<file path="config.mk">
export PLATFORM = asap7
export DESIGN_NAME = store_buffer_flat
export DESIGN_NICKNAME = d
export VERILOG_FILES = /design/src/rtl/store_buffer_if.sv /design/src/rtl/store_buffer.sv /design/src/flat_wrapper.sv
export SDC_FILE = /design/constraint.sdc
export NUM_CORES = 1
export LEC_CHECK = 0
export BUFFER_PORTS_ARGS = -buffer_cell BUFx2_ASAP7_75t_R
export CORE_UTILIZATION = 25
export CORNER = WC
export CTS_BUF_LIST = BUFx16f_ASAP7_75t_R
export DETAILED_ROUTE_END_ITERATION = 16
export GPL_TIMING_DRIVEN = 0
export SETUP_SLACK_MARGIN = 30.0
export SLEW_MARGIN = 20
export SYNTH_ARGS = -nofsm -noshare
export SYNTH_HDL_FRONTEND = slang
export SYNTH_SLANG_ARGS = --single-unit
</file>
<file path="constraint.sdc">
# times in ps, capacitances in fF
create_clock -name clk -period 1040 [get_ports clk]
set_clock_uncertainty 15 [all_clocks]
set_input_delay 52 -clock clk [delete_from_list [all_inputs] [get_ports clk]]
set_output_delay 52 -clock clk [all_outputs]
set_load 1 [all_outputs]
</file>
<file path="src/rtl/store_buffer_if.sv">
// Pipeline-side and dcache-side signals of the store buffer, grouped so the
// buffer and its environment share one bundle; the buffer takes the slave side.
`ifndef CPU_INST_BITS
`define CPU_INST_BITS 32
`endif
`ifndef CPU_ADDR_BITS
`define CPU_ADDR_BITS 32
`endif
`ifndef CPU_DATA_BITS
`define CPU_DATA_BITS 32
`endif

interface store_buffer_if #(
    parameter int DEPTH = 4
);
    logic                          st_valid;
    logic                          st_ready;
    logic [`CPU_INST_BITS-1:0]     inst_MEM;
    logic [`CPU_ADDR_BITS-1:0]     addr_MEM;
    logic [`CPU_DATA_BITS-1:0]     rs2_MEM;
    logic                          st_fault;
    logic                          dcache_req;
    logic [`CPU_ADDR_BITS-1:0]     dcache_addr;
    logic [`CPU_DATA_BITS-1:0]     dcache_din;
    logic [3:0]                    dcache_we;
    logic                          dcache_ack;
    logic [`CPU_ADDR_BITS-1:0]     ld_addr;
    logic                          ld_conflict;
    logic [$clog2(DEPTH):0]        count;
    logic                          empty;

    modport slave (
        input  st_valid, inst_MEM, addr_MEM, rs2_MEM, dcache_ack, ld_addr,
        output st_ready, st_fault, dcache_req, dcache_addr, dcache_din,
               dcache_we, ld_conflict, count, empty
    );

    modport master (
        output st_valid, inst_MEM, addr_MEM, rs2_MEM, dcache_ack, ld_addr,
        input  st_ready, st_fault, dcache_req, dcache_addr, dcache_din,
               dcache_we, ld_conflict, count, empty
    );
endinterface

</file>
<file path="src/rtl/store_buffer.sv">
// Store buffer: formats MEM-stage stores into word-aligned dcache writes,
// queues them in a small FIFO, drains over req/ack and flags load hazards.
module store_buffer #(
    parameter int DEPTH = 4
) (
    input  logic          clk,
    input  logic          reset,
    store_buffer_if.slave sb
);
    localparam int PW = $clog2(DEPTH);

    logic [29:0]       addr_mem [DEPTH];
    logic [31:0]       din_mem  [DEPTH];
    logic [3:0]        we_mem   [DEPTH];

    logic [PW-1:0]     wr_ptr_q, wr_ptr_d;
    logic [PW-1:0]     rd_ptr_q, rd_ptr_d;
    logic [PW:0]       count_q, count_d;
    logic              fault_q, fault_d;

    logic [6:0]        opcode;
    logic [2:0]        funct3;
    logic              is_store;
    logic              legal;
    logic [31:0]       fmt_din;
    logic [3:0]        fmt_we;
    logic              enq;
    logic              deq;
    logic              empty;
    logic              hit;
    logic [PW-1:0]     rel;
    logic              unused_bits;

    assign opcode   = sb.inst_MEM[6:0];
    assign funct3   = sb.inst_MEM[14:12];
    assign is_store = (opcode == 7'b0100011);

    always_comb begin
        legal   = 1'b0;
        fmt_din = '0;
        fmt_we  = '0;
        case (funct3)
            3'b000: begin
                legal   = 1'b1;
                fmt_din = {4{sb.rs2_MEM[7:0]}};
                fmt_we  = 4'b0001 << sb.addr_MEM[1:0];
            end
            3'b001: begin
                legal   = ~sb.addr_MEM[0];
                fmt_din = {2{sb.rs2_MEM[15:0]}};
                fmt_we  = sb.addr_MEM[1] ? 4'b1100 : 4'b0011;
            end
            3'b010: begin
                legal   = (sb.addr_MEM[1:0] == 2'b00);
                fmt_din = sb.rs2_MEM;
                fmt_we  = 4'b1111;
            end
            default: legal = 1'b0;
        endcase
    end

    assign empty   = (count_q == '0);
    assign sb.st_ready = (count_q != (PW+1)'(DEPTH));
    assign enq     = sb.st_valid & sb.st_ready & is_store & legal;
    assign deq     = ~empty & sb.dcache_ack;
    assign fault_d = sb.st_valid & is_store & ~legal;

    always_comb begin
        wr_ptr_d = enq ? wr_ptr_q + 1'b1 : wr_ptr_q;
        rd_ptr_d = deq ? rd_ptr_q + 1'b1 : rd_ptr_q;
        count_d  = count_q;
        case ({enq, deq})
            2'b10:   count_d = count_q + 1'b1;
            2'b01:   count_d = count_q - 1'b1;
            default: count_d = count_q;
        endcase
    end

    always_ff @(posedge clk or negedge reset) begin
        if (!reset) begin
            wr_ptr_q <= '0;
            rd_ptr_q <= '0;
            count_q  <= '0;
            fault_q  <= 1'b0;
        end else begin
            wr_ptr_q <= wr_ptr_d;
            rd_ptr_q <= rd_ptr_d;
            count_q  <= count_d;
            fault_q  <= fault_d;
        end
    end

    // Payload storage carries no reset; validity comes only from the pointers.
    always_ff @(posedge clk) begin
        if (enq) begin
            addr_mem[wr_ptr_q] <= sb.addr_MEM[31:2];
            din_mem[wr_ptr_q]  <= fmt_din;
            we_mem[wr_ptr_q]   <= fmt_we;
        end
    end

    // An entry is live when its distance from the read pointer is below count.
    always_comb begin
        hit = 1'b0;
        rel = '0;
        for (int i = 0; i < DEPTH; i++) begin
            rel = PW'(i) - rd_ptr_q;
            if (({1'b0, rel} < count_q) && (addr_mem[i] == sb.ld_addr[31:2]))
                hit = 1'b1;
        end
    end

    assign sb.ld_conflict = hit;
    assign sb.st_fault    = fault_q;
    assign sb.count       = count_q;
    assign sb.empty       = empty;
    assign sb.dcache_req  = ~empty;
    assign sb.dcache_addr = empty ? '0 : {addr_mem[rd_ptr_q], 2'b00};
    assign sb.dcache_din  = empty ? '0 : din_mem[rd_ptr_q];
    assign sb.dcache_we   = empty ? '0 : we_mem[rd_ptr_q];

    assign unused_bits = ^{sb.inst_MEM[31:15], sb.inst_MEM[11:7], sb.ld_addr[1:0]};
endmodule

</file>
<file path="src/flat_wrapper.sv">
// flat-port wrapper written by rule: the top's interface ports become plain ports
module store_buffer_flat 
#(
    parameter int DEPTH = 4
)
  (clk, reset, sb_st_valid, sb_inst_MEM, sb_addr_MEM, sb_rs2_MEM, sb_dcache_ack, sb_ld_addr, sb_st_ready, sb_st_fault, sb_dcache_req, sb_dcache_addr, sb_dcache_din, sb_dcache_we, sb_ld_conflict, sb_count, sb_empty);
  store_buffer_if #(.DEPTH(DEPTH)) sb_i ();
  input  logic clk;
  input  logic reset;
  input wire logic [$bits(sb_i.st_valid)-1:0] sb_st_valid;
  input wire logic [$bits(sb_i.inst_MEM)-1:0] sb_inst_MEM;
  input wire logic [$bits(sb_i.addr_MEM)-1:0] sb_addr_MEM;
  input wire logic [$bits(sb_i.rs2_MEM)-1:0] sb_rs2_MEM;
  input wire logic [$bits(sb_i.dcache_ack)-1:0] sb_dcache_ack;
  input wire logic [$bits(sb_i.ld_addr)-1:0] sb_ld_addr;
  output wire logic [$bits(sb_i.st_ready)-1:0] sb_st_ready;
  output wire logic [$bits(sb_i.st_fault)-1:0] sb_st_fault;
  output wire logic [$bits(sb_i.dcache_req)-1:0] sb_dcache_req;
  output wire logic [$bits(sb_i.dcache_addr)-1:0] sb_dcache_addr;
  output wire logic [$bits(sb_i.dcache_din)-1:0] sb_dcache_din;
  output wire logic [$bits(sb_i.dcache_we)-1:0] sb_dcache_we;
  output wire logic [$bits(sb_i.ld_conflict)-1:0] sb_ld_conflict;
  output wire logic [$bits(sb_i.count)-1:0] sb_count;
  output wire logic [$bits(sb_i.empty)-1:0] sb_empty;
  assign sb_i.st_valid = sb_st_valid;
  assign sb_i.inst_MEM = sb_inst_MEM;
  assign sb_i.addr_MEM = sb_addr_MEM;
  assign sb_i.rs2_MEM = sb_rs2_MEM;
  assign sb_i.dcache_ack = sb_dcache_ack;
  assign sb_i.ld_addr = sb_ld_addr;
  assign sb_st_ready = sb_i.st_ready;
  assign sb_st_fault = sb_i.st_fault;
  assign sb_dcache_req = sb_i.dcache_req;
  assign sb_dcache_addr = sb_i.dcache_addr;
  assign sb_dcache_din = sb_i.dcache_din;
  assign sb_dcache_we = sb_i.dcache_we;
  assign sb_ld_conflict = sb_i.ld_conflict;
  assign sb_count = sb_i.count;
  assign sb_empty = sb_i.empty;
  store_buffer #(.DEPTH(DEPTH)) u_core (.clk(clk), .reset(reset), .sb(sb_i));
endmodule
</file>
==> results.yml, run 1 <==
drt:
  first_iter_violations: 428
  post_drt_wl_per_cell_microns: 3.00
  drc: 0
  firstDrtPassIters: 4
  ant_nets: 0
  via_count: 16800
  routed_via_density: 7.66
  wirelength_mm: 6.60
global_routing:
  grt_pass1_vias: 14700
  grt_max_degree: 25
  grt-ovfl-total: 0
  grt_usage_pct: 7.86
  grt_pass1_wl_mm: 9.31
clock_network:
  cts_resized: 0
  cts_tree: "built"
  clock_sinks: 272
  cts_buffer_depth: 3
  clk_latency_ps: 97
  root_buffer: "BUFx16f"
  cts_setup_buffers: 0
  cts.clk_slew.worst_paths_ps: 25
  cts_made_buffers: 16
  ctsHtreeMaxLevel: 1
timing:
  finalMaxSlewViolations: 0
  finalHoldViolCount: 0
  fmax_mhz: 1520
  whs_ps: 2.06
  rsz0062_at_grt: "no"
  layout_setup_ws_ps: 380
  slew_headroom_pct: 54.6
  fin_setup_tns_ps: 0
  worst_pin_slew_ps: 145
  finalSetupViolations: 0
  period_share_pct: 63.4
  period_needed_ps: 660
placed_design:
  dp.cells: 2137
  dpl.hpwl_mm: 5.07
  io_buffers: 177
  pre_cts_slack_ps: 488
  gp_congestion: 0.627
  dpl_cell_area_sq_um: 234
finish:
  final_core_util_pct: 28.9
  nets: 2054
  antennaDiodeCount: 0
  final_area_sq_um: 243
  layout-drive-gt1-share_pct: 36.8
  synthToLayoutAreaGrowth_pct: 14.1
  layout.cells.non_filler: 2200
die:
  coreArea_sq_um: 841
  rows: 107
  die_area_sq_um: 972
  initial_utilization_pct: 25.3
  die_x_microns: 31.2
  chipHeight_microns: 31.2
  ios: 208
power_and_ir_drop:
  vdd_drop_max_mv: 2.24
  power.density_nw_per_um2: 3400
  finalPower_mw: 0.825
  p_leak_nw: 2900
setup_path:
  criticalPathCategory: "flip-flop to output port"
  cp.required_ps: 973
  cp-end-kind: "output port"
  arrival_ps: 593
  crit_fanout: 3
  worstSetupStartpointType: "flip-flop"
synth:
  ys_seq_area_share_pct: 37.6
  syn_area_per_cell_sq_um: 0.126
  synth_seq_cells: 272
  ys_types: 32
  syn_area_sq_um: 213
  yosys_warnings: 1
  syn_inst: 1684
flow_run:
  maxCapViolations: 0
run_status:
  status: "completed"
min_path:
  hold_class: "primary input to flip-flop"
==> final timing paths <==
kind	cells after the start	startpoint	slack (ps)	end
setup / recovery	7	u_core.addr_mem[0][2]	380	sb_ld_conflict
hold / removal	4	sb_inst_MEM[6]	2	u_core.sb.st_fault
setup reg to reg	8	u_core.sb.count[1]	484	u_core.addr_mem[3][14]
hold reg to reg	2	u_core.din_mem[1][22]	91	u_core.din_mem[1][22]
max in group asynchronous	4	reset	977	u_core.rd_ptr_q[1]
min in group asynchronous	4	reset	7	u_core.sb.st_fault
==> synthesized netlist by cell type (all sizes together) <==
master,number,area [sq um]
OAI22,8,1.17
AND2,34,2.97
OA33,1,0.146
AO21,287,25.1
TIEHI,1,0.0437
TIELO,1,0.0437
OR5,10,1.17
OR4,27,2.76
XNOR2,100,16.0
NOR2,276,24.3
OA21,77,7.86
DFFHQN,264,77.0
OA211,133,15.5
OR2,3,0.262
AO32,16,1.87
NAND3,1,0.160
INV,153,6.69
NOR3,2,0.583
BUF,120,10.9
DFFASRHQN,8,3.03
OR3,2,0.175
AO221,8,1.17
AND4,1,0.102
AO22,10,1.31
NAND2,135,11.8
AND3,4,0.350
MAJ,2,0.262
==> timing repair <==
action                     in CTS  in global routing
hold endpoints to repair      128                  0
setup endpoints to repair       0                  0
hold buffers                   35                  0
==> area by class of cell <==
type / count / area, sq um
clock inverters: 10 / 0.569
well taps: 268 / 7.81
repair buffers: 212 / 15.5
plain buffers: 120 / 10.9
clock buffers: 18 / 5.77
multi-input cells: 1137 / 115
inverters: 153 / 6.69
flip-flops and latches: 272 / 80.0
fillers: 3806 / 598
tie cells: 10 / 0.437
==> state kept, by name (all words and copies together) (netlist names) <==
register / count
u_core.addr_mem: 120
u_core.din_mem: 128
u_core.rd_ptr_q: 2
u_core.sb.count: 3
u_core.sb.st_fault: 1
u_core.we_mem: 16
u_core.wr_ptr_q: 2
==> placed cells by master (no fill, tap or decap), types with 2 or more instances in the layout <==
cell type	count
XNOR2x2	100
OAI22x1	8
AO32x1	16
AO21x1	287
AO22x1	10
INVx3	2
DFFASRHQNx1	8
BUFx16f	18
INVx2	5
BUFx3	30
NAND2x1	135
OR5x1	10
BUFx6f	12
NOR2x2	2
TIELOx1	2
NOR2x1	274
OR3x1	2
MAJx2	2
BUFx12f	4
AO221x1	8
OA21x2	77
INVx1	156
AND2x2	34
BUFx2	284
BUFx4f	2
AND3x1	4
OR2x2	3
NOR3x2	2
OA211x2	133
OR4x1	27
TIEHIx1	8
DFFHQNx1	264
==> layer usage <==
layer / share of wire (%) / GRT usage (%) / wire (microns) / vias up
M1: - / - / - / 6088
M2: 39 / 19.0 / 2610 / 9262
M3: 44 / 15.0 / 2930 / 1341
M4: 13 / 2.85 / 847 / 151
M5: 3.2 / 1.56 / 209 / 2
M6: 0 / 0 / 0 / 0
M7: 0 / 0 / 0 / -
==> critical path, cell delays in order, from the launching register on <==
cell,delay [ps]
DFFHQNx1,105
XNOR2x2,67
OR4x1,57
OR5x1,67
OR4x1,62
OR5x1,68
NAND3x1,34
BUFx2,36
==> power breakdown <==
part	switching (mW)	total, mW	internal [mW]
Combinational	0.188	0.385	0.195
Clock	0.0882	0.184	0.0952
Sequential	0.00509	0.256	0.250
==> cells by family (layout without fill, tap and decap cells) <==
kind of cell	count (synthesis)	in the layout	synth area share (%)
buf+inv	273	513	8.27
flops	272	272	37.6
other cells	2	10	0.0411
xor+xnor	100	100	7.54
simple gates	495	495	21.0
fa+ha+maj	2	2	0.123
compound gates	540	540	25.4
(Power assumes the default switching activity.)
==> inputs of run 2 (changes only) <==
==> constraint.sdc (replaced) <==
# times in ps, capacitances in fF
create_clock -name clk -period 580 [get_ports clk]
set_clock_uncertainty 15 [all_clocks]
set_input_delay 29 -clock clk [delete_from_list [all_inputs] [get_ports clk]]
set_output_delay 29 -clock clk [all_outputs]
set_load 1 [all_outputs]
==> run 2 against run 1 <==
  * Count of clock-buffer cells in the layout unchanged
  * Final cell count up 4.2%
  * Die area unchanged
  * Sequential power up 79%
  * Largest cell class unchanged
  * Utilization up 1.0 points
  * Critical endpoint unchanged
  * The run now ends with setup timing unresolved
  * Clock power up 79%
  * Register-to-register slack worse by 440 ps
  * Non-clock buffer count up 92
==> results.yml, run 2 (synthesis results as in run 1) <==
finish:
  regMostFlops: "u_core.din_mem"
  nFillCells: 3809
  largest_reg_flops: 128
  final_cell_mix: "336 x BUFx2, 287 x AO21x1, 274 x NOR2x1, 264 x DFFHQNx1, 155 x INVx1"
  nets: 2146
  layout-drive-gt1-share_pct: 39.8
  antennaDiodeCount: 0
  synthToLayoutAreaGrowth_pct: 18.1
  reg.largest.list: "u_core.din_mem: 128 flops, u_core.addr_mem: 120 flops, u_core.we_mem: 16 flops"
  final_common_cell: "BUFx2"
drt:
  m3WireLength_mm: 3.01
  via_count: 17300
  drc: 0
  post_drt_wl_per_cell_microns: 2.93
  routed_via_density: 7.54
  ant_nets: 0
  firstDrtPassIters: 4
  wirelength_mm: 6.71
  dr_wl_m4_microns: 884
  first_iter_violations: 397
  m2_length_mm: 2.58
placed_design:
  dpl.hpwl_mm: 5.07
  gp_congestion: 0.627
  pre_cts_slack_ps: 28.2
  io_buffers: 177
setup_path:
  r2r-end: "u_core.addr_mem[1][14]"
  crit_fanout: 2
  cp-end-kind: "output port"
  crit_start: "u_core.addr_mem[3][15]"
  cp-endpoint: "sb_ld_conflict"
  r2r_cells: 9
  reg2reg_from: "u_core.sb.count[0]"
  crit_path_max_incr_delay_ps: 87
  worstPathCellList: "XNOR2x2 -> OR4x1 -> OR5x1 -> OR5x1 -> OR4x1 -> NAND3x1 -> BUFx3"
  slowest_stage: "DFFHQNx1"
  criticalPathCategory: "flip-flop to output port"
  cp.required_ps: 536
  reg2reg_setup_slack_ps: 41
  arrival_ps: 578
  worstSetupStartpointType: "flip-flop"
power_and_ir_drop:
  internal_power_mw: 0.996
  p_seq_share_pct: 30.2
  finalPower_mw: 1.51
  netSwitchingPower_mw: 0.514
  p_leak_nw: 3080
  power.density_nw_per_um2: 6020
  switching_share_pct: 34.0
  vdd_drop_max_mv: 4.12
  clock_power_share_pct: 21.8
  combPwrFrac_pct: 48.1
global_routing:
  grt_max_degree: 25
  grt-ovfl-total: 0
  grt_pass1_wl_mm: 9.44
  grt_pass1_vias: 15100
  grt_usage_pct: 7.95
timing:
  slew_headroom_pct: 54.6
  period_needed_ps: 622
  finalHoldViolCount: 0
  worst_pin_slew_ps: 145
  finalSetupViolations: 1
  period_share_pct: 107
  rsz0062_at_grt: "yes"
  layout_setup_ws_ps: -42.0
  fmax_mhz: 1610
  finalMaxSlewViolations: 0
flow_run:
  maxCapViolations: 0
clock_network:
  cts_buffer_depth: 3
  ctsHtreeMaxLevel: 1
  cts_tree: "built"
  cts_made_buffers: 16
  cts.clk_slew.worst_paths_ps: 25
  root_buffer: "BUFx16f"
  clk_latency_ps: 97
  clock_sinks: 272
die:
  initial_utilization_pct: 25.3
  die_area_sq_um: 972
  rows: 107
  coreArea_sq_um: 841
  ios: 208
  die_x_microns: 31.2
  chipHeight_microns: 31.2
run_status:
  status: "finished, violations left"
  violations: "setup timing"
min_path:
  hold_class: "primary input to asynchronous set/reset pin"
[run 2: changes by cell type in the layout (fill, tap and decap cells not counted), sizes merged]
cell	before	now
BUF	350	442
[run 2: cell type report]
type / count / area [sq um] / share of cell area [%]
timing repair buffer: 304 / 22.4 / 8.92
inverter: 153 / 6.71 / 2.67
clock buffer: 18 / 5.77 / 2.30
tie: 10 / 0.437 / 0.174
buffer: 120 / 12.5 / 4.96
tap: 268 / 7.81 / 3.11
sequential: 272 / 80.0 / 31.8
multi-input combinational: 1137 / 115 / 45.8
clock inverter: 10 / 0.569 / 0.226
[run 2: routing by layer]
layer / part of all wire, % / up-vias / GRT usage, %
M1: - / 6272 / -
M2: 38 / 9453 / 19.3
M3: 45 / 1387 / 15.1
M4: 13 / 160 / 2.77
M5: 3.4 / 6 / 1.72
M6: 0.060 / 0 / 0
M7: 0 / - / 0
[run 2: how the worst min path moves through the flow]
stage | from | endpoint | slack (ps) | cells past startpoint
2_1_floorplan | reset | u_core.rd_ptr_q[0] | -14 | 0
3_3_place_gp | reset | u_core.sb.st_fault | 18 | 1
3_5_place_dp | reset | u_core.sb.st_fault | 19 | 1
4_1_cts | reset | u_core.sb.st_fault | 5 | 5
5_1_grt | reset | u_core.sb.st_fault | 4 | 5
6_report | reset | u_core.sb.st_fault | 7 | 5
[run 2: critical path, delay by kind of cell (launching register included)]
family                 cells  cell delay, ps
AND/OR/NAND/NOR            5             296
flip-flops                 1              87
XOR/XNOR                   1              62
buffers and inverters      1              35
[run 2: power groups by stage]
stage | Clock (mW) | Sequential [mW] | Combinational (mW)
finish | 0.329 | 0.457 | 0.727
global route | 0.341 | 0.457 | 0.759
CTS | 0.330 | 0.457 | 0.716
detailed placement | 0 | 0.473 | 0.689
global placement | 0 | 0.473 | 0.689
floorplan | 0 | 0.471 | 0.459
[run 2: through the flow]
| stage | hold slack, ps | std cells | utilization [%] | area [sq um] | setup TNS, ps |
|---|---|---|---|---|---|
| finish | 7.25 | 2292 | 29.9 | 251 | -42.0 |
| global route | 4.24 | 2292 | 29.9 | 251 | -50.0 |
| CTS | 5.04 | 2276 | 29.6 | 249 | -37.6 |
| detailed placement | 19.3 | 2137 | 27.8 | 234 | 0 |
| global placement | 18.1 | 2137 | 27.8 | 234 | 0 |
| floorplan | -14.2 | 1692 | - | 213 | 0 |
[run 2: repair_timing]
item,in CTS,in global routing
gates cloned,0,1
endpoints found under the hold margin,244,0
resized for setup,32,35
pin swaps,3,3
endpoints found under the setup margin,74,254
setup buffers,16,15
hold buffers,95,0
==> inputs of run 3 (changes only) <==
--- a/config.mk
+++ b/config.mk
@@ -5,12 +5,12 @@
 export SDC_FILE = /design/constraint.sdc
 export NUM_CORES = 1
 export LEC_CHECK = 0
-export BUFFER_PORTS_ARGS = -buffer_cell BUFx2_ASAP7_75t_R
+export ABC_AREA = 1
 export CORE_UTILIZATION = 25
 export CORNER = WC
 export CTS_BUF_LIST = BUFx16f_ASAP7_75t_R
 export DETAILED_ROUTE_END_ITERATION = 16
-export GPL_TIMING_DRIVEN = 0
+export DONT_BUFFER_PORTS = 1
 export SETUP_SLACK_MARGIN = 30.0
 export SLEW_MARGIN = 20
 export SYNTH_ARGS = -nofsm -noshare
==> run 3 against run 2 <==
  * The flow now finishes without violations
  * Total power shrank 7.2%
  * First-iteration DRC count shrank 30%
  * Global-route usage shrank 1.2 points
  * Hold slack lost 4.1 ps
  * Clock power grew 10%
  * Sequential power grew 2%
  * Largest cell class unchanged
==> results.yml, run 3 <==
setup_path:
  crit_start: "u_core.sb.count[1]"
  cp.required_ps: 660
  cp-end-kind: "flip-flop"
  arrival_ps: 621
  worstSetupStartpointType: "flip-flop"
  reg2reg_setup_slack_ps: 38
  reg2reg_from: "u_core.sb.count[1]"
  r2r-end: "u_core.din_mem[2][15]"
  r2r_cells: 8
  crit_fanout: 72
  criticalPathCategory: "flip-flop to flip-flop"
run_status:
  status: "completed"
power_and_ir_drop:
  vdd_drop_max_mv: 2.25
  combPwrFrac_pct: 41.1
  p_seq_share_pct: 33.2
  finalPower_mw: 1.40
  power.density_nw_per_um2: 5740
  clock_power_share_pct: 25.8
  internal_power_mw: 0.924
  netSwitchingPower_mw: 0.477
  switching_share_pct: 34.0
  p_leak_nw: 2850
drt:
  m3WireLength_mm: 2.81
  drc: 0
  dr_wl_m4_microns: 681
  ant_nets: 0
  m2_length_mm: 2.17
  highest_layer: "M5"
  firstDrtPassIters: 4
  routed_via_density: 7.00
  via_count: 15700
  post_drt_wl_per_cell_microns: 2.59
  wirelength_mm: 5.80
  first_iter_violations: 278
synth:
  syn_area_per_cell_sq_um: 0.123
  synth_comb_area_leader: "compound AO/OA/AOI/OAI gates"
  synth_xor_xnor_area_share_pct: 5.13
  yosysTopAreaCell: "DFFHQNx1"
  synthAdderAreaFrac_pct: 0
  synth_compound_area_share_pct: 25.8
  synthArstFlopShare_pct: 2.94
  ys.flop_type: "DFFHQNx1"
  ys_seq_area_share_pct: 36.1
  netlist.area_leader.share_pct: 34.7
  syn_area_sq_um: 222
  synth-simple-area-share_pct: 22.6
  syn_inst: 1810
  yosys_warnings: 1
  synth_seq_cells: 272
  yosys-top-cells-count: "368 x NOR2x1, 264 x DFFHQNx1, 232 x AO21x1"
  ys_types: 37
  synth_area_leaders: "DFFHQNx1 35%, NOR2x1 15%, AO21x1 9.1%"
  yosysMostFrequentCell: "NOR2x1"
finish:
  regMostFlops: "u_core.din_mem"
  synthToLayoutAreaGrowth_pct: 10.3
  final_cell_mix: "367 x NOR2x1, 264 x DFFHQNx1, 232 x AO21x1, 225 x INVx1, 212 x BUFx2"
  reg.largest.list: "u_core.din_mem: 128 flops, u_core.addr_mem: 120 flops, u_core.we_mem: 16 flops"
  layout-drive-gt1-share_pct: 28.2
  final_common_cell: "NOR2x1"
  antennaDiodeCount: 0
  layout.cells.non_filler: 2240
  largest_reg_flops: 128
  nets: 2085
timing:
  period_needed_ps: 542
  finalMaxSlewViolations: 0
  finalHoldViolCount: 0
  period_share_pct: 93.4
  slew_headroom_pct: 38.6
  fmax_mhz: 1850
  whs_ps: 3.14
  fin_setup_tns_ps: 0
  worst_pin_slew_ps: 196
  rsz0062_at_grt: "yes"
  finalSetupViolations: 0
clock_network:
  cts_tree: "built"
  cts_made_buffers: 17
  cts_buffer_depth: 3
  ctsHtreeMaxLevel: 1
  root_buffer: "BUFx16f"
  cts.clk_slew.worst_paths_ps: 25
  clock_sinks: 272
  clk_latency_ps: 100
placed_design:
  dpl.hpwl_mm: 4.15
  io_buffers: 0
  gp_congestion: 0.596
  dp.cells: 2007
die:
  die_area_sq_um: 1010
  ios: 208
  chipHeight_microns: 31.8
  rows: 110
  die_x_microns: 31.8
  initial_utilization_pct: 25.1
  coreArea_sq_um: 884
min_path:
  min-delay-start: "sb_addr_MEM[4]"
  hold_depth: 4
  hold_class: "primary input to flip-flop"
  worst_hold_path.endpoint: "u_core.addr_mem[0][2]"
flow_run:
  maxCapViolations: 0
global_routing:
  grt-ovfl-total: 0
  grt_pass1_wl_mm: 8.46
  grt_pass1_vias: 14300
  grt_max_degree: 73
  grt_usage_pct: 6.76
## run 3: cell types whose count changed after synthesis, sizes merged, moves of 10 or more
| cell | change |
|---|---|
| NAND2 | +13 |
| AO22 | +56 |
| XOR2 | +17 |
| OA211 | -68 |
| AOI22 | +12 |
| OAI21 | +24 |
| OR4 | -27 |
| AO21 | -14 |
| OR5 | -10 |
| NOR2 | +92 |
| AND2 | -11 |
| INV | +76 |
| XNOR2 | -46 |
## run 3: metrics by stage
step	cell area, sq um	worst slack (ps)	utilization (%)
3_3_place_gp	222	43.0	25.1
5_1_grt	245	25.2	27.7
2_1_floorplan	222	127	-
3_5_place_dp	222	35.2	25.1
6_report	245	38.5	27.7
4_1_cts	244	36.6	27.6
## run 3: per-layer routing
layer  vias to the layer above  GRT usage (%)
M1                        6117              -
M2                        8559           15.1
M3                         885           14.0
M4                         120           2.58
M5                           0           1.05
M6                           0              0
M7                           -              0
## run 3: critical path: stages (launching register included)
cell	delay (ps)
DFFASRHQNx1	117
NAND2x2	44
NOR2x1	39
NOR3x2	39
AND3x1	55
BUFx8	75
NOR2x1	41
AO21x1	40
BUFx2	30
## run 3: power groups by stage
stage / combinational [mW] / clock (mW) / sequential [mW]
2_1_floorplan: 0.458 / 0 / 0.479
3_3_place_gp: 0.551 / 0 / 0.483
3_5_place_dp: 0.552 / 0 / 0.483
4_1_cts: 0.586 / 0.365 / 0.467
5_1_grt: 0.614 / 0.378 / 0.466
6_report: 0.576 / 0.362 / 0.466
## run 3: kinds of logic (layout without fill, tap and decap cells)
logic type / after synthesis / in the layout
AOI/OAI and AO/OA: 547 / 547
other: 2 / 10
buffers and inverters: 355 / 501
and+or+nand+nor: 563 / 563
xor gates and xnor gates: 71 / 71
DFF: 272 / 272
## run 3: area by class of cell
class	count	area (sq um)
inverters	229	10.2
clock buffers	20	6.42
repair buffers	241	19.3
multi-input cells	1181	119
tie cells	10	0.437
well taps	276	8.05
repair inverters	1	0.0583
flip-flops and latches	272	80.0
clock inverters	10	1.30
fillers	3877	639
## run 3: worst max path at each step
stage	to	slack [ps]	cells past startpoint
3_5_place_dp	u_core.din_mem[3][26]	35	7
5_1_grt	u_core.din_mem[2][15]	25	8
3_3_place_gp	u_core.din_mem[3][22]	43	7
2_1_floorplan	u_core.addr_mem[2][0]	127	8
4_1_cts	sb_dcache_din[11]	37	5
6_report	u_core.din_mem[2][15]	38	8
## run 3: timing repair
item	CTS	global route
pin swaps	0	1
hold buffers	195	0
hold endpoints to repair	278	0
gates cloned	1	0
resized for setup	13	7
setup endpoints to repair	75	75
setup buffers	4	3
